[config.mk]
export PLATFORM = ihp-sg13g2
export DESIGN_NAME = weight_updater
export DESIGN_NICKNAME = d
export VERILOG_FILES = /design/src/rtl/snn_pkg.sv /design/src/rtl/weight_updater_tag_delay_line.sv /design/src/rtl/weight_updater.sv
export SDC_FILE = /design/constraint.sdc
export NUM_CORES = 1
export LEC_CHECK = 0
export BUFFER_PORTS_ARGS = -buffer_cell sg13g2_buf_2
export CORE_AREA = 20 20 195 198
export CTS_CLUSTER_DIAMETER = 200
export CTS_CLUSTER_SIZE = 4
export DETAILED_ROUTE_END_ITERATION = 10
export DIE_AREA = 0 0 215 218
export PLACE_DENSITY = 0.77
export SETUP_SLACK_MARGIN = 0.02
export SYNTH_ARGS = -nofsm -noshare
export SYNTH_HDL_FRONTEND = slang
export SYNTH_SLANG_ARGS = --single-unit
[constraint.sdc]
create_clock -name clk -period 7.7 [get_ports clk]
set_clock_uncertainty 0.1 [all_clocks]
set_input_delay 1.54 -clock clk [delete_from_list [all_inputs] [get_ports clk]]
set_output_delay 1.54 -clock clk [all_outputs]
set_load 0.01 [all_outputs]
[src/rtl/snn_pkg.sv]
// Shared constants, payload types and arithmetic helpers for the SNN learning datapath.
package snn_pkg;

  localparam int unsigned M       = 784;
  localparam int unsigned N       = 16;
  localparam int unsigned W       = 24;
  localparam int unsigned ADDR_W  = 14;
  localparam int unsigned DEL_LAT = 2;
  localparam int unsigned IDX_W   = 10;
  localparam int unsigned NID_W   = 4;

  typedef struct packed {
    logic [NID_W-1:0] neuron;
    logic [IDX_W-1:0] idx;
  } tag_t;

  localparam int unsigned TAG_W = $bits(tag_t);

  typedef struct packed {
    logic         valid;
    tag_t         tag;
    logic [W-1:0] plus;
    logic [W-1:0] minus;
  } upd_t;

  // Unsigned w + plus - minus, clamped to [0, 2^W-1].
  function automatic logic [W-1:0] sat_update(input logic [W-1:0] w,
                                              input logic [W-1:0] plus,
                                              input logic [W-1:0] minus);
    logic signed [W+1:0] s;
    s = signed'({2'b00, w}) + signed'({2'b00, plus}) - signed'({2'b00, minus});
    if (s < 0) begin
      return '0;
    end else if (s > signed'({2'b00, {W{1'b1}}})) begin
      return '1;
    end else begin
      return s[W-1:0];
    end
  endfunction

  // Index of the lowest set bit; 0 when no bit is set.
  function automatic logic [NID_W-1:0] lowest_one(input logic [N-1:0] v);
    logic [NID_W-1:0] r;
    r = '0;
    for (int i = N - 1; i >= 0; i--) begin
      if (v[i]) r = NID_W'(i);
    end
    return r;
  endfunction

endpackage

[src/rtl/weight_updater_tag_delay_line.sv]
// Fixed-depth shift register carrying a valid bit and a payload word.
module tag_delay_line #(
  parameter int unsigned DEPTH = 2,
  parameter int unsigned WIDTH = 14
) (
  input  logic             clk,
  input  logic             rst,
  input  logic             in_valid,
  input  logic [WIDTH-1:0] in_data,
  output logic             out_valid,
  output logic [WIDTH-1:0] out_data,
  output logic             any_valid
);

  logic [DEPTH-1:0] vld_q;
  logic [WIDTH-1:0] dat_q [DEPTH];

  always_ff @(posedge clk or posedge rst) begin
    if (rst) begin
      vld_q <= '0;
      for (int i = 0; i < int'(DEPTH); i++) dat_q[i] <= '0;
    end else begin
      vld_q[0] <= in_valid;
      dat_q[0] <= in_data;
      for (int i = 1; i < int'(DEPTH); i++) begin
        vld_q[i] <= vld_q[i-1];
        dat_q[i] <= dat_q[i-1];
      end
    end
  end

  assign out_valid = vld_q[DEPTH-1];
  assign out_data  = dat_q[DEPTH-1];
  assign any_valid = |vld_q;

endmodule

[src/rtl/weight_updater.sv]
// STDP weight updater: tags swept indices with the winner, then does a saturating RMW on the weight RAM.
module weight_updater
  import snn_pkg::*;
#(
  parameter int unsigned M       = snn_pkg::M,
  parameter int unsigned DEL_LAT = snn_pkg::DEL_LAT
) (
  input  logic              clk,
  input  logic              rst,
  input  logic [N-1:0]      start_wch,
  input  logic              learn_en,
  input  logic [IDX_W-1:0]  ip_select,
  input  logic [W-1:0]      del_w_plus,
  input  logic [W-1:0]      del_w_minus,
  output logic              wt_rd_en,
  output logic [ADDR_W-1:0] wt_rd_addr,
  input  logic [W-1:0]      wt_rd_data,
  output logic              wt_wr_en,
  output logic [ADDR_W-1:0] wt_wr_addr,
  output logic [W-1:0]      wt_wr_data,
  output logic              busy,
  output logic              done
);

  function automatic logic [ADDR_W-1:0] tag_addr(input tag_t t);
    return ADDR_W'(32'(t.neuron) * M + 32'(t.idx));
  endfunction

  logic [NID_W-1:0] winner_q;
  tag_t             s0_tag;
  logic             dl_valid;
  logic             dl_any;
  logic [TAG_W-1:0] dl_data;
  tag_t             dl_tag;
  upd_t             rd_q;
  upd_t             cmp_q;

  // The entry sampled with a start strobe still belongs to the previous winner.
  always_ff @(posedge clk or posedge rst) begin
    if (rst) begin
      winner_q <= '0;
    end else if (|start_wch) begin
      winner_q <= lowest_one(start_wch);
    end
  end

  assign s0_tag = '{neuron: winner_q, idx: ip_select};

  tag_delay_line #(
    .DEPTH (DEL_LAT),
    .WIDTH (TAG_W)
  ) u_tag_delay (
    .clk       (clk),
    .rst       (rst),
    .in_valid  (ip_select != '0),
    .in_data   (s0_tag),
    .out_valid (dl_valid),
    .out_data  (dl_data),
    .any_valid (dl_any)
  );

  assign dl_tag = tag_t'(dl_data);

  // Read stage: deltas line up with the delayed tag here.
  always_ff @(posedge clk or posedge rst) begin
    if (rst) begin
      rd_q       <= '0;
      wt_rd_en   <= 1'b0;
      wt_rd_addr <= '0;
    end else begin
      rd_q       <= '{valid: dl_valid, tag: dl_tag, plus: del_w_plus, minus: del_w_minus};
      wt_rd_en   <= dl_valid;
      wt_rd_addr <= tag_addr(dl_tag);
    end
  end

  // Compute stage: RAM data arrives one cycle after the read strobe.
  always_ff @(posedge clk or posedge rst) begin
    if (rst) begin
      cmp_q      <= '0;
      wt_wr_en   <= 1'b0;
      wt_wr_addr <= '0;
      wt_wr_data <= '0;
      done       <= 1'b0;
    end else begin
      cmp_q      <= rd_q;
      wt_wr_en   <= cmp_q.valid & learn_en;
      wt_wr_addr <= tag_addr(cmp_q.tag);
      wt_wr_data <= sat_update(wt_rd_data, cmp_q.plus, cmp_q.minus);
      done       <= cmp_q.valid && (cmp_q.tag.idx == IDX_W'(M - 1));
    end
  end

  assign busy = !rst && (dl_any || rd_q.valid || cmp_q.valid || (ip_select != '0));

endmodule
[ihp-sg13g2_excerpts/config.mk]
# Excerpt of ihp-sg13g2/config.mk
# The design's config.mk overrides what is set with ?=.
export DONT_USE_CELLS += \
sg13g2_lgcp_1 \
sg13g2_sighold \
sg13g2_slgcp_1 \
sg13g2_dfrbp_2
export IO_PLACER_V ?= Metal2
export IO_PLACER_H ?= Metal3
export MIN_ROUTING_LAYER    ?= Metal2
export MAX_ROUTING_LAYER    ?= Metal5
[ihp-sg13g2_excerpts/tech.lef]
# Excerpt of ihp-sg13g2/lef/sg13g2_tech.lef
LAYER Metal1
  TYPE ROUTING ;
  DIRECTION HORIZONTAL ;
  PITCH 0.42 ;
  WIDTH 0.16 ;
END Metal1
LAYER Metal2
  TYPE ROUTING ;
  DIRECTION VERTICAL ;
  PITCH 0.48 ;
  WIDTH 0.20 ;
END Metal2
LAYER Metal3
  TYPE ROUTING ;
  DIRECTION HORIZONTAL ;
  PITCH 0.42 ;
  WIDTH 0.20 ;
END Metal3
LAYER Metal4
  TYPE ROUTING ;
  DIRECTION VERTICAL ;
  PITCH 0.48 ;
  WIDTH 0.20 ;
END Metal4
LAYER Metal5
  TYPE ROUTING ;
  DIRECTION HORIZONTAL ;
  PITCH 0.42 ;
  WIDTH 0.20 ;
END Metal5
# Excerpt of ihp-sg13g2/lef/sg13g2_stdcell.lef
SITE CoreSite
  CLASS CORE ;
  SIZE 0.48 BY 3.78 ;
END CoreSite
[ihp-sg13g2_excerpts/setRC.tcl]
# Excerpt of ihp-sg13g2/setRC.tcl
# Resistance in kohm and capacitance in pF, per um of wire. Final timing uses extracted values instead.
set_layer_rc -layer Metal2 -resistance 2.53519E-03 -capacitance 1.69121E-04
set_layer_rc -layer Metal3 -resistance 1.54329E-03 -capacitance 1.82832E-04
set_layer_rc -layer Metal4 -resistance 6.31424E-04 -capacitance 1.66454E-04
set_layer_rc -layer Metal5 -resistance 6.84051E-04 -capacitance 8.57431E-05
set_wire_rc -signal -resistance 2.07259E-03 -capacitance 1.73072E-04
set_wire_rc -clock -resistance 2.48603E-03 -capacitance 1.44812E-04
[ihp-sg13g2_excerpts/cells.lib]
/* An excerpt, not the whole library; the values are those that the flow read. Cells: for some kinds
   of gate, the type with the most total area after synthesis of the first run. Some cells of the
   worst setup path after synthesis of the first run are included. Delay tables are given for some
   arcs of that path, cut to the rows and columns near its slews and loads. Other cells, attributes
   and tables are omitted. */
/* ihp-sg13g2/lib/sg13g2_stdcell_typ_1p20V_25C.lib */
library (sg13g2_stdcell_typ_1p20V_25C) {
  delay_model : table_lookup;
  capacitive_load_unit (1,pf);
  leakage_power_unit : "1pW";
  time_unit : "1ns";
  voltage_unit : "1V";
  nom_temperature : 25;
  nom_voltage : 1.2;
  operating_conditions (sg13g2_stdcell_typ_1p20V_25C) {
    process : 1;
    temperature : 25;
    voltage : 1.2;
  }
  lu_table_template (TIMING_DELAY_7x7ds1) {
    variable_1 : input_net_transition;
    variable_2 : total_output_net_capacitance;
  }
  cell (sg13g2_a21oi_1) {
    area : 9.072;
    cell_leakage_power : 114.477;
    pin (Y) {
      direction : "output";
      function : "!((A1*A2)+B1)";
      max_capacitance : 0.3;
      timing () {
        related_pin : "A1";
        timing_sense : negative_unate;
        timing_type : combinational;
        cell_fall (TIMING_DELAY_7x7ds1) {
          index_1 ("0.0186, 0.0966, 0.174");
          index_2 ("0.001, 0.0234");
          values ( \
            "0.0394872, 0.134277", \
            "0.0686326, 0.176287", \
            "0.0868663, 0.213236" \
          );
        }
      }
    }
    pin (A1) {
      direction : "input";
      capacitance : 0.00301392;
    }
    pin (A2) {
      direction : "input";
      capacitance : 0.00304949;
    }
    pin (B1) {
      direction : "input";
      capacitance : 0.00287829;
    }
  }
  cell (sg13g2_and4_1) {
    area : 14.5152;
    pin (X) {
      direction : "output";
      function : "(A*B*C*D)";
      max_capacitance : 0.3;
      timing () {
        related_pin : "D";
        timing_sense : positive_unate;
        timing_type : combinational;
        cell_rise (TIMING_DELAY_7x7ds1) {
          index_1 ("0.0966, 0.174, 0.3294");
          index_2 ("0.001, 0.0234, 0.039");
          values ( \
            "0.167619, 0.250848, 0.296248", \
            "0.188147, 0.272422, 0.317811", \
            "0.219707, 0.306693, 0.352879" \
          );
        }
      }
    }
    pin (A) {
      direction : "input";
      capacitance : 0.00236977;
    }
    pin (B) {
      direction : "input";
      capacitance : 0.00249579;
    }
    pin (C) {
      direction : "input";
      capacitance : 0.00249119;
    }
    pin (D) {
      direction : "input";
      capacitance : 0.00249915;
    }
  }
  cell (sg13g2_dfrbpq_1) {
    area : 48.9888;
    cell_leakage_power : 510.516;
    pin (Q) {
      direction : "output";
      function : "IQ";
      max_capacitance : 0.3;
    }
    pin (CLK) {
      direction : "input";
      capacitance : 0.00276968;
    }
    pin (D) {
      direction : "input";
      capacitance : 0.00141962;
    }
    pin (RESET_B) {
      direction : "input";
      capacitance : 0.00508666;
    }
    ff (IQ,IQN) {
      clear : "RESET_B'";
      clocked_on : "CLK";
      next_state : "D";
    }
  }
  cell (sg13g2_nor4_1) {
    area : 10.8864;
    pin (Y) {
      direction : "output";
      function : "!(A+B+C+D)";
      max_capacitance : 0.3;
      timing () {
        related_pin : "A";
        timing_sense : negative_unate;
        timing_type : combinational;
        cell_rise (TIMING_DELAY_7x7ds1) {
          index_1 ("0.0186, 0.0966");
          index_2 ("0.001, 0.0234");
          values ( \
            "0.11587, 0.382602", \
            "0.141161, 0.408673" \
          );
        }
      }
    }
    pin (A) {
      direction : "input";
      capacitance : 0.00298675;
    }
    pin (B) {
      direction : "input";
      capacitance : 0.003003;
    }
    pin (C) {
      direction : "input";
      capacitance : 0.00297233;
    }
    pin (D) {
      direction : "input";
      capacitance : 0.00283259;
    }
  }
  cell (sg13g2_xnor2_1) {
    area : 14.5152;
    cell_leakage_power : 194.767;
    pin (Y) {
      direction : "output";
      function : "!(A^B)";
      max_capacitance : 0.3;
    }
    pin (A) {
      direction : "input";
      capacitance : 0.00562179;
    }
    pin (B) {
      direction : "input";
      capacitance : 0.00508831;
    }
  }
}
## Yosys cells after proc, flatten, opt, wreduce, memory -nomap -nowiden

Cells that the tools add are included.

- Register bits after elaboration: 214
- Bits of input ports: 101
- Output and inout bits: 56
- Word-level logic and storage cells: 56

- Add/sub/neg operators: 4
- $mul: 2
- $lt $le $gt $ge: 2
- Equality and inequality tests: 1
- Mux-type cells: 18
- Bitwise logic cells: 1
- Reductions and logical operators: 9

Operators by type and width:

| cell | count |
|---|---|
| $mux W4 | 16 |
| $mux W24 | 2 |
| $add A14 B10 Y14 | 2 |
| $gt A26 B25 Y1 const B | 1 |
| $lt A26 B1 Y1 const B | 1 |
| $sub A25 B24 Y26 | 1 |
| $add A24 B24 Y25 | 1 |
| $mul A4 B6 Y10 const B | 2 |
| $reduce_or A16 Y1 | 1 |
| $eq A10 B10 Y1 const B | 1 |
| $reduce_bool A10 Y1 | 1 |
| $logic_or A1 B1 Y1 | 3 |
| $logic_and A1 B1 Y1 | 2 |
| $reduce_or A2 Y1 | 1 |
| $and A1 B1 Y1 | 1 |
| $logic_not A1 Y1 | 1 |

## Logic depth before layout (Yosys ltp)

Gate-level depths: netlist of the first run.

- Depth in word-level cells: 16
- Gate-level depth with buffers: 16
- Depth with buffers taken out: 13

## Modules after synthesis

From an unflattened synthesis of the first run, not the netlist that was laid out.

- Cell total of the unflattened synthesis: 933
- Area, all modules: 17,270.5 um2

Modules (own cells, without submodules):

| module | instances | cells each | area each (um2) | seq. area each (um2) |
|---|---|---|---|---|
| weight_updater | 1 | 887 | 15,684.7 | 8,818.0 |
| tag_delay_line | 1 | 46 | 1,585.8 | 1,469.7 |

## Least setup slack after synthesis of the first run

OpenSTA, ideal clock, no wires.

- Path type: input to output
- Start: input ip_select[2]
- End: output busy
- Data arrival time: 1.948 ns
- Data required time: 6.060 ns
- Path slack: 4.112 ns
- Stages: 3
- Path buffers: 0
- Cell sequence: nor4_1 -> and4_1 -> a21oi_1

- Longest elaborated chain between the ends: 3

RTL lines:

| what | RTL line | source |
|---|---|---|
| from (decl) | weight_updater.sv:12 | `input logic [IDX_W-1:0] ip_select,` |
| $reduce_bool A10 Y1 | weight_updater.sv:94 | `assign busy = !rst && (dl_any \|\| rd_q.valid \|\| cmp_q.valid \|\| (ip_select != '0));` |
| $logic_or A1 B1 Y1 | weight_updater.sv:94 |  |
| $logic_and A1 B1 Y1 | weight_updater.sv:94 |  |
| to (decl) | weight_updater.sv:21 | `output logic busy,` |

No other way between the ends.

## Worst setup path after layout of the first run

- Start: input wt_rd_data[1]
- End: register wt_wr_data[1]

- Longest elaborated chain between the ends: 5
- Elaborated cells between the ends (all ways): 6
- Those cells by class: add/sub (2); order compare (2); mux (2)

RTL lines:

| what | RTL line | source |
|---|---|---|
| from (decl) | weight_updater.sv:17 | `input logic [W-1:0] wt_rd_data,` |
| $add A24 B24 Y25 * | snn_pkg.sv:31 | `s = signed'({2'b00, w}) + signed'({2'b00, plus}) - signed'({2'b00, minus});` |
| $sub A25 B24 Y26 * | snn_pkg.sv:31 |  |
| $gt A26 B25 Y1 | snn_pkg.sv:34 | `end else if (s > signed'({2'b00, {W{1'b1}}})) begin` |
| $mux W24 | snn_pkg.sv:34 |  |
| $mux W24 * | snn_pkg.sv:32 | `if (s < 0) begin` |
| to (signal assigned) | weight_updater.sv:89 | `wt_wr_data <= sat_update(wt_rd_data, cmp_q.plus, cmp_q.minus);` |
| to (decl) | weight_updater.sv:20 | `output logic [W-1:0] wt_wr_data,` |

Mark *: on every way between the ends. The rest lies on a longest branch, timed or not.
A chain may end at the register's enable or synchronous reset.

## Cells and area after synthesis of the first run, for the excerpt's cell types

Instances and area:

| library cell | count | area (um2) |
|---|---|---|
| dfrbpq_1 | 210 | 10,287.6 |
| xnor2_1 | 78 | 1,132.2 |
| a21oi_1 | 77 | 698.5 |
| nor4_1 | 10 | 108.9 |
| and4_1 | 4 | 58.1 |
| other types (26) | 454 | 4,183.7 |
| total | 833 | 16,469.0 |

## Slew, load and delay along the worst setup path after synthesis of the first run

OpenSTA, ideal clock, no wires.

- Path type: input to output
- Arrival at the input port: 1.5400 ns

Arcs:

| library cell | timing arc | edge in and out | input slew (ns) | fanout | output load (pF) | arc delay (ns) |
|---|---|---|---|---|---|---|
| nor4_1 | A->Y | fall->rise | 0.0000 | 1 | 0.0026 | 0.1283 |
| and4_1 | D->X | rise->rise | 0.1057 | 2 | 0.0059 | 0.1883 |
| a21oi_1 | A1->Y | rise->fall | 0.0501 | 1 | 0.0100 | 0.0914 |

- Data arrival time: 1.9480 ns
- Data required time: 6.0600 ns
- Path slack: 4.1120 ns

==> results_dict.tcl, run 1 <==
set metrics [dict create \
    hold_violations 0 \
    syn_area_um2 16500 \
    power_mw 3.45 \
    ir_drop_uv 2400 \
    ctsHoldBuffers 0 \
    drt-initial-drc-count 317 \
    die_area_um2 46900 \
    end_kind "flop" \
    diodes 0 \
    timing.final.ws_setup_ns 3.78 \
    critPathKind "input port to flop" \
    rsz0062_at_grt "false" \
    antenna_found_initial 0 \
    final_area_um2 20700 \
    synth.distinct_cells 31 \
    critPathMaxStageDelay_ns 0.26 \
    power.density_nw_per_um2 167 \
    worst_pin_slew_ns 0.389 \
    slowest_stage "o21ai_1" \
    cp-start-kind "input port" \
    coreArea_um2 30400 \
    r2r_cells 15 \
    fmax_ghz 0.255 \
    layout.cells.non_filler 1067 \
    grt_pass1_wl_um 43100 \
    syn_nets 934 \
    multi_input_area_um2 5720 \
    dpl.hpwl_um 20400 \
    cts_setup_buffers 0 \
    io_buffers 156 \
    seqPwrFrac_pct 46.2 \
    gp_congestion 0.541 \
    io_pins 157 \
    vias 6448 \
    fin_crit_sh_pct 50.9 \
    postSynthCellCount 833 \
    worstPathArrival_ns 4.01 \
    crit_start "wt_rd_data[1]" \
    final_nets 1166 \
    cts_htree_levels 3 \
    die_h_um 218 \
    fin_tns_setup_ns 0 \
    relSlewSlack_pct 84.5 \
    internal_power_mw 2.83 \
    pwr-share-comb_pct 9.1 \
    placedCellCount 1001 \
    switchingPower_mw 0.614 \
    overflow 0 \
    cts.sinks 210 \
    final_util_pct 68.1 \
    final_max_slew_viol_count 0 \
    synth-seq-cells 210 \
    status "finished, final reports clean" \
    avgViaCountPerCell 6.04 \
    grt_pass1_vias 6400 \
    power.leakage_nw 797 \
    syn_avg_cell_area_um2 19.8 \
    firstDrtPassIters 4 \
    clockPowerShare_pct 44.7 \
    holdWs_ns 0.0802 \
    crit_top_cell "o21ai_1" \
    cts_resized 0 \
    num_tap_cells 0 \
    die-width_um 215 \
    cts_root_buffer "buf_8" \
    final_common_cell "dfrbpq_1" \
    required_ns 7.79 \
    drc 0 \
    drt-total-wl_um 27600 \
    pre_cts_slack_ns 3.51 \
    drv_fanout 0 \
    cts_buffers 62 \
    period_minus_slack_ns 3.92 \
    wl_per_cell_um 25.9 \
    fillerInstances 1304 \
    drive_above_1_share_pct 21.2 \
    seq_area_um2 10300 \
    worst-path-max-fanout 8 \
    synth_seq_area_share_pct 62.5 \
    ys_warn_count 1 \
    drv_cap 0 \
    final-setup-viol-count 0 \
    grt_max_degree 9 \
    grt_usage_pct 7.86 \
    worst-r2r-setup-slack_ns 4.87 \
    critPathCapture "wt_wr_data[1]$_DFF_PP0_" \
    final_cell_mix "dfrbpq_1, buf_2, xnor2_1" \
    hold_class "flop to flop" \
    r2r_end "wt_wr_data[1]$_DFF_PP0_" \
    timing.rr.start "cmp_q[32]$_DFF_PP0_" \
    cts.reportedPaths.clkPinSlew_ns 0.02 \
    clk_latency_ns 0.32 \
    start_util_pct 54.2 \
    cp_cell_sequence "buf_2 -> xnor2_1 -> xnor2_1 -> o21ai_1 -> a221oi_1 -> a221oi_1 -> o21ai_1 -> and4_1 -> nor2_1 -> nand3_1 -> nand3_1 -> a21o_1 -> o21ai_1 -> buf_1 -> buf_1 -> a21oi_1" \
    area_growth_pct 25.6 \
    cts_buffer_depth 3 \
    core.rowCount 46 \
    placed_cell_area_um2 17900 \
    cts_tree "built" \
    switching_share_pct 17.8 \
    drtAntennaViolNets 0 \
]
## layer usage
| layer | part of all wire [%] | routed length [µm] | global-route usage [%] | vias up |
|---|---|---|---|---|
| Metal5 | 0 | 0 | 0 | - |
| Metal4 | 2.6 | 720 | 0.149 | 0 |
| Metal3 | 40 | 11100 | 11.3 | 117 |
| Metal2 | 57 | 15800 | 20.9 | 2888 |
| Metal1 | - | - | - | 3443 |
## final cells by class
cell class | count | area share [%]
Clock buffer | 65 | 13.3
Sequential cell | 210 | 49.7
Multi-Input combinational cell | 560 | 27.7
Clock inverter | 1 | 0.0351
Inverter | 26 | 0.684
Timing Repair Buffer | 205 | 8.56
## logic make-up after synthesis
| logic type | after synthesis | synth area share, % |
|---|---|---|
| buffers and inverters | 63 | 2.79 |
| xor gates and xnor gates | 109 | 9.61 |
| DFF | 210 | 62.5 |
| AOI/OAI and AO/OA | 185 | 11.3 |
| and+or+nand+nor | 263 | 13.6 |
| muxes | 3 | 0.331 |
## cell usage after synthesis (all sizes together)
cell type,instances,area (µm²)
and2,19,172
nor2b,15,136
nand4,1,10.9
a21o,19,241
nor2,73,530
a221oi,14,203
dfrbpq,210,10300
or2,12,109
nand3b,3,38.1
inv,26,142
or3,3,38.1
and4,4,58.1
buf,37,318
nand2b,21,191
nand2,65,472
nor4,11,131
a21oi,80,742
a22oi,8,86.8
xnor2,78,1130
mux2,3,54.4
and3,4,50.8
nor3,16,145
xor2,31,450
o21ai,64,581
nand3,15,136
or4,1,14.5
## worst min-delay path by stage
stage | from | to | slack [ns] | cells after the start
after detailed placement | rd_q[16]$_DFF_PP0_ | cmp_q[16]$_DFF_PP0_ | 0.08 | 0
final | rd_q[16]$_DFF_PP0_ | cmp_q[16]$_DFF_PP0_ | 0.08 | 0
after global placement | u_tag_delay.dat_q[19]$_DFF_PP0_ | u_tag_delay.out_data[5]$_DFF_PP0_ | 0.08 | 0
after global routing | rd_q[3]$_DFF_PP0_ | cmp_q[3]$_DFF_PP0_ | 0.08 | 0
after CTS | rd_q[3]$_DFF_PP0_ | cmp_q[3]$_DFF_PP0_ | 0.08 | 0
after floorplan | rd_q[0]$_DFF_PP0_ | cmp_q[0]$_DFF_PP0_ | 0.08 | 0
## power groups by stage
stage                     sequential [mW]  clock [mW]  combinational [mW]
after floorplan                      1.63           0               0.190
after global placement               1.60           0               0.307
after detailed placement             1.60           0               0.312
after CTS                            1.59        1.55               0.316
after global routing                 1.60        1.60               0.350
final                                1.59        1.54               0.314
## worst max-delay path, delay by kind of cell
family / cells / cell delay [ns]
AO/OA/AOI/OAI: 7 / 1.16
XOR/XNOR: 2 / 0.31
buffers and inverters: 3 / 0.47
AND/OR/NAND/NOR: 4 / 0.52
## sequential cells by signal, summed over array words and instances (netlist names)
signal                flops
wt_wr_en                  1
wt_wr_addr               14
wt_wr_data               24
wt_rd_addr               10
cmp_q                    63
done                      1
winner_q                  4
u_tag_delay.dat_q        14
u_tag_delay.vld_q         2
u_tag_delay.out_data     14
rd_q                     63
Power figures use the tool's default switching activity.
==> run 2, diff against run 1 <==
--- a/config.mk
+++ b/config.mk
@@ -5,13 +5,14 @@
 export SDC_FILE = /design/constraint.sdc
 export NUM_CORES = 1
 export LEC_CHECK = 0
+export ABC_AREA = 1
 export BUFFER_PORTS_ARGS = -buffer_cell sg13g2_buf_2
 export CORE_AREA = 20 20 195 198
 export CTS_CLUSTER_DIAMETER = 200
 export CTS_CLUSTER_SIZE = 4
 export DETAILED_ROUTE_END_ITERATION = 10
 export DIE_AREA = 0 0 215 218
-export PLACE_DENSITY = 0.77
+export PLACE_DENSITY = 0.75
 export SETUP_SLACK_MARGIN = 0.02
 export SYNTH_ARGS = -nofsm -noshare
 export SYNTH_HDL_FRONTEND = slang
==> constraint.sdc (replaced) <==
create_clock -name clk -period 3.5 [get_ports clk]
set_clock_uncertainty 0.1 [all_clocks]
set_input_delay 0.7 -clock clk [delete_from_list [all_inputs] [get_ports clk]]
set_output_delay 0.7 -clock clk [all_outputs]
set_load 0.01 [all_outputs]
==> run 2 against run 1 <==
  * Critical path depth is 13 higher
  * Sequential power increased by 120%
  * Routed wire length down 13%
  * Cell count down 11%
  * Clock-buffer cell count is the same
  * Sequential share of layout area is 3.3 points higher
==> results_dict.tcl, run 2 <==
set metrics [dict create \
    clk_latency_ns 0.32 \
    num_tap_cells 0 \
    final_cell_mix "dfrbpq_1, buf_2, nand2_1" \
    status "finished, final reports clean" \
    syn_avg_cell_area_um2 21.5 \
    postSynthCellCount 701 \
    period_minus_slack_ns 3.08 \
    grt_usage_pct 6.81 \
    final_common_cell "dfrbpq_1" \
    fin_tns_setup_ns 0 \
    top_regs "cmp_q (63), rd_q (63), wt_wr_data (24)" \
    power.leakage_nw 871 \
    drtAntennaViolNets 0 \
    ir_drop_uv 13500 \
    cts_buffer_depth 3 \
    hold_violations 0 \
    diodes 0 \
    ctsHoldBuffers 0 \
    drv_cap 0 \
    end_kind "flop" \
    syn_area_um2 15100 \
    final_nets 1049 \
    cts.reportedPaths.clkPinSlew_ns 0.02 \
    drc 0 \
    die_h_um 218 \
    drv_fanout 0 \
    synth-seq-cells 210 \
    relSlewSlack_pct 88.6 \
    final_max_slew_viol_count 0 \
    slowest_stage "buf_1" \
    power.density_nw_per_um2 389 \
    worst-path-max-fanout 8 \
    cts_tree "built" \
    cts_buffers 62 \
    synth_seq_area_share_pct 68.2 \
    yosys.area.top_type "dfrbpq_1" \
    synth.distinct_cells 24 \
    antenna_found_initial 0 \
    syn_nets 802 \
    drive_above_1_share_pct 29.4 \
    firstDrtPassIters 4 \
    critPathMaxStageDelay_ns 0.23 \
    vias 5186 \
    synth_common_cells "dfrbpq_1, nand2_1, xnor2_1" \
    yosysMostFrequentCell "dfrbpq_1" \
    required_ns 3.58 \
    cts_htree_levels 3 \
    grt_max_degree 9 \
    area_growth_pct 28.7 \
    yosys-top-cells-area "dfrbpq_1, xnor2_1, nand2_1" \
    fin_crit_sh_pct 88.1 \
    avgViaCountPerCell 5.46 \
    hold_class "flop to flop" \
    die_area_um2 46900 \
    cp-start-kind "input port" \
    start_util_pct 49.6 \
    wl_per_cell_um 25.3 \
    synth_top_area_share_pct 68.2 \
    dpl.hpwl_um 17400 \
    fmax_ghz 0.324 \
    io_buffers 156 \
    final-setup-viol-count 0 \
    drt-total-wl_um 24000 \
    cts_root_buffer "buf_8" \
    cts_setup_buffers 0 \
    grt_pass1_wl_um 36600 \
    die-width_um 215 \
    core.rowCount 46 \
    cts.sinks 210 \
    drt-initial-drc-count 138 \
    io_pins 157 \
    worst_pin_slew_ns 0.287 \
    power_mw 7.56 \
    ys_warn_count 1 \
    cts_resized 0 \
    overflow 0 \
    coreArea_um2 30400 \
    crit_top_cell "nand2_2" \
    gp_congestion 0.576 \
    critPathKind "input port to flop" \
    rsz0062_at_grt "false" \
    grt_pass1_vias 5479 \
    ys.flop_type "dfrbpq_1" \
    worstPathArrival_ns 3.17 \
]
==> run 2: cell types whose count changed in the layout (fill, tap and decap cells not counted), sizes merged, moves of 14 or more <==
cell / change
a21oi: -17
nand2: +33
nor2b: +19
a21o: -19
nor2: -30
o21ai: -33
nor3: -15
and2: -19
a221oi: -14
inv: +34
==> run 2: layout make-up <==
cell class	count	area, µm²
Fill cell	1364	11000
Sequential cell	210	10300
Multi-Input combinational cell	419	4330
Clock buffer	65	2750
Timing Repair Buffer	195	1700
Inverter	60	330
Clock inverter	1	7.26
==> run 2: worst paths after layout <==
| check | cells after the start | from | slack, ns | endpoint |
|---|---|---|---|---|
| setup / recovery | 29 | wt_rd_data[1] | 0.42 | wt_wr_data[3]$_DFF_PP0_ |
| hold / removal | 0 | rd_q[42]$_DFF_PP0_ | 0.09 | cmp_q[42]$_DFF_PP0_ |
| setup reg to reg | 28 | cmp_q[1]$_DFF_PP0_ | 0.64 | wt_wr_data[3]$_DFF_PP0_ |
| hold reg to reg | 0 | rd_q[42]$_DFF_PP0_ | 0.09 | cmp_q[42]$_DFF_PP0_ |
| max in group asynchronous | 6 | rst | 1.81 | rd_q[23]$_DFF_PP0_ |
| min in group asynchronous | 3 | rst | 0.69 | wt_wr_addr[9]$_DFF_PP0_ |
==> run 2: report_power, final <==
part	internal [mW]	total [mW]	switching, mW
clock network	2.49	3.38	0.894
logic	0.290	0.657	0.367
registers	3.46	3.52	0.0558
==> run 2: metal layers <==
metal   wire length, µm  up-vias  global-route usage, %
Metal5                0        -                      0
Metal4              258        0                 0.0651
Metal3            10600       54                   11.1
Metal2            13200     2237                   16.6
Metal1                -     2895                      -
==> run 2: critical path: cells and delay by family <==
family / cells / cell delay, ns
xor+xnor: 2 / 0.24
simple gates: 21 / 1.40
buf+inv: 2 / 0.30
compound gates: 4 / 0.53
==> run 2: kinds of logic (layout without fill, tap and decap cells) <==
kind of cell	after synthesis	in the layout	share of synthesized area (%)
compound gates	95	95	6.52
simple gates	226	226	12.7
flops	210	210	68.2
buf+inv	72	321	3.07
xor+xnor	98	98	9.44
==> run 2: stage by stage <==
stage | area [µm²] | setup slack (ns) | utilization [%] | hold slack, ns | cells
after floorplan | 15100 | 0.664 | - | 0.0836 | 701
after detailed placement | 16600 | 0.189 | 54.8 | 0.0842 | 884
after global routing | 19400 | 0.235 | 63.9 | 0.0855 | 950
final | 19400 | 0.416 | 63.9 | 0.0854 | 950
after CTS | 19400 | 0.467 | 63.9 | 0.0829 | 950
after global placement | 16600 | 0.271 | 54.8 | 0.0837 | 884
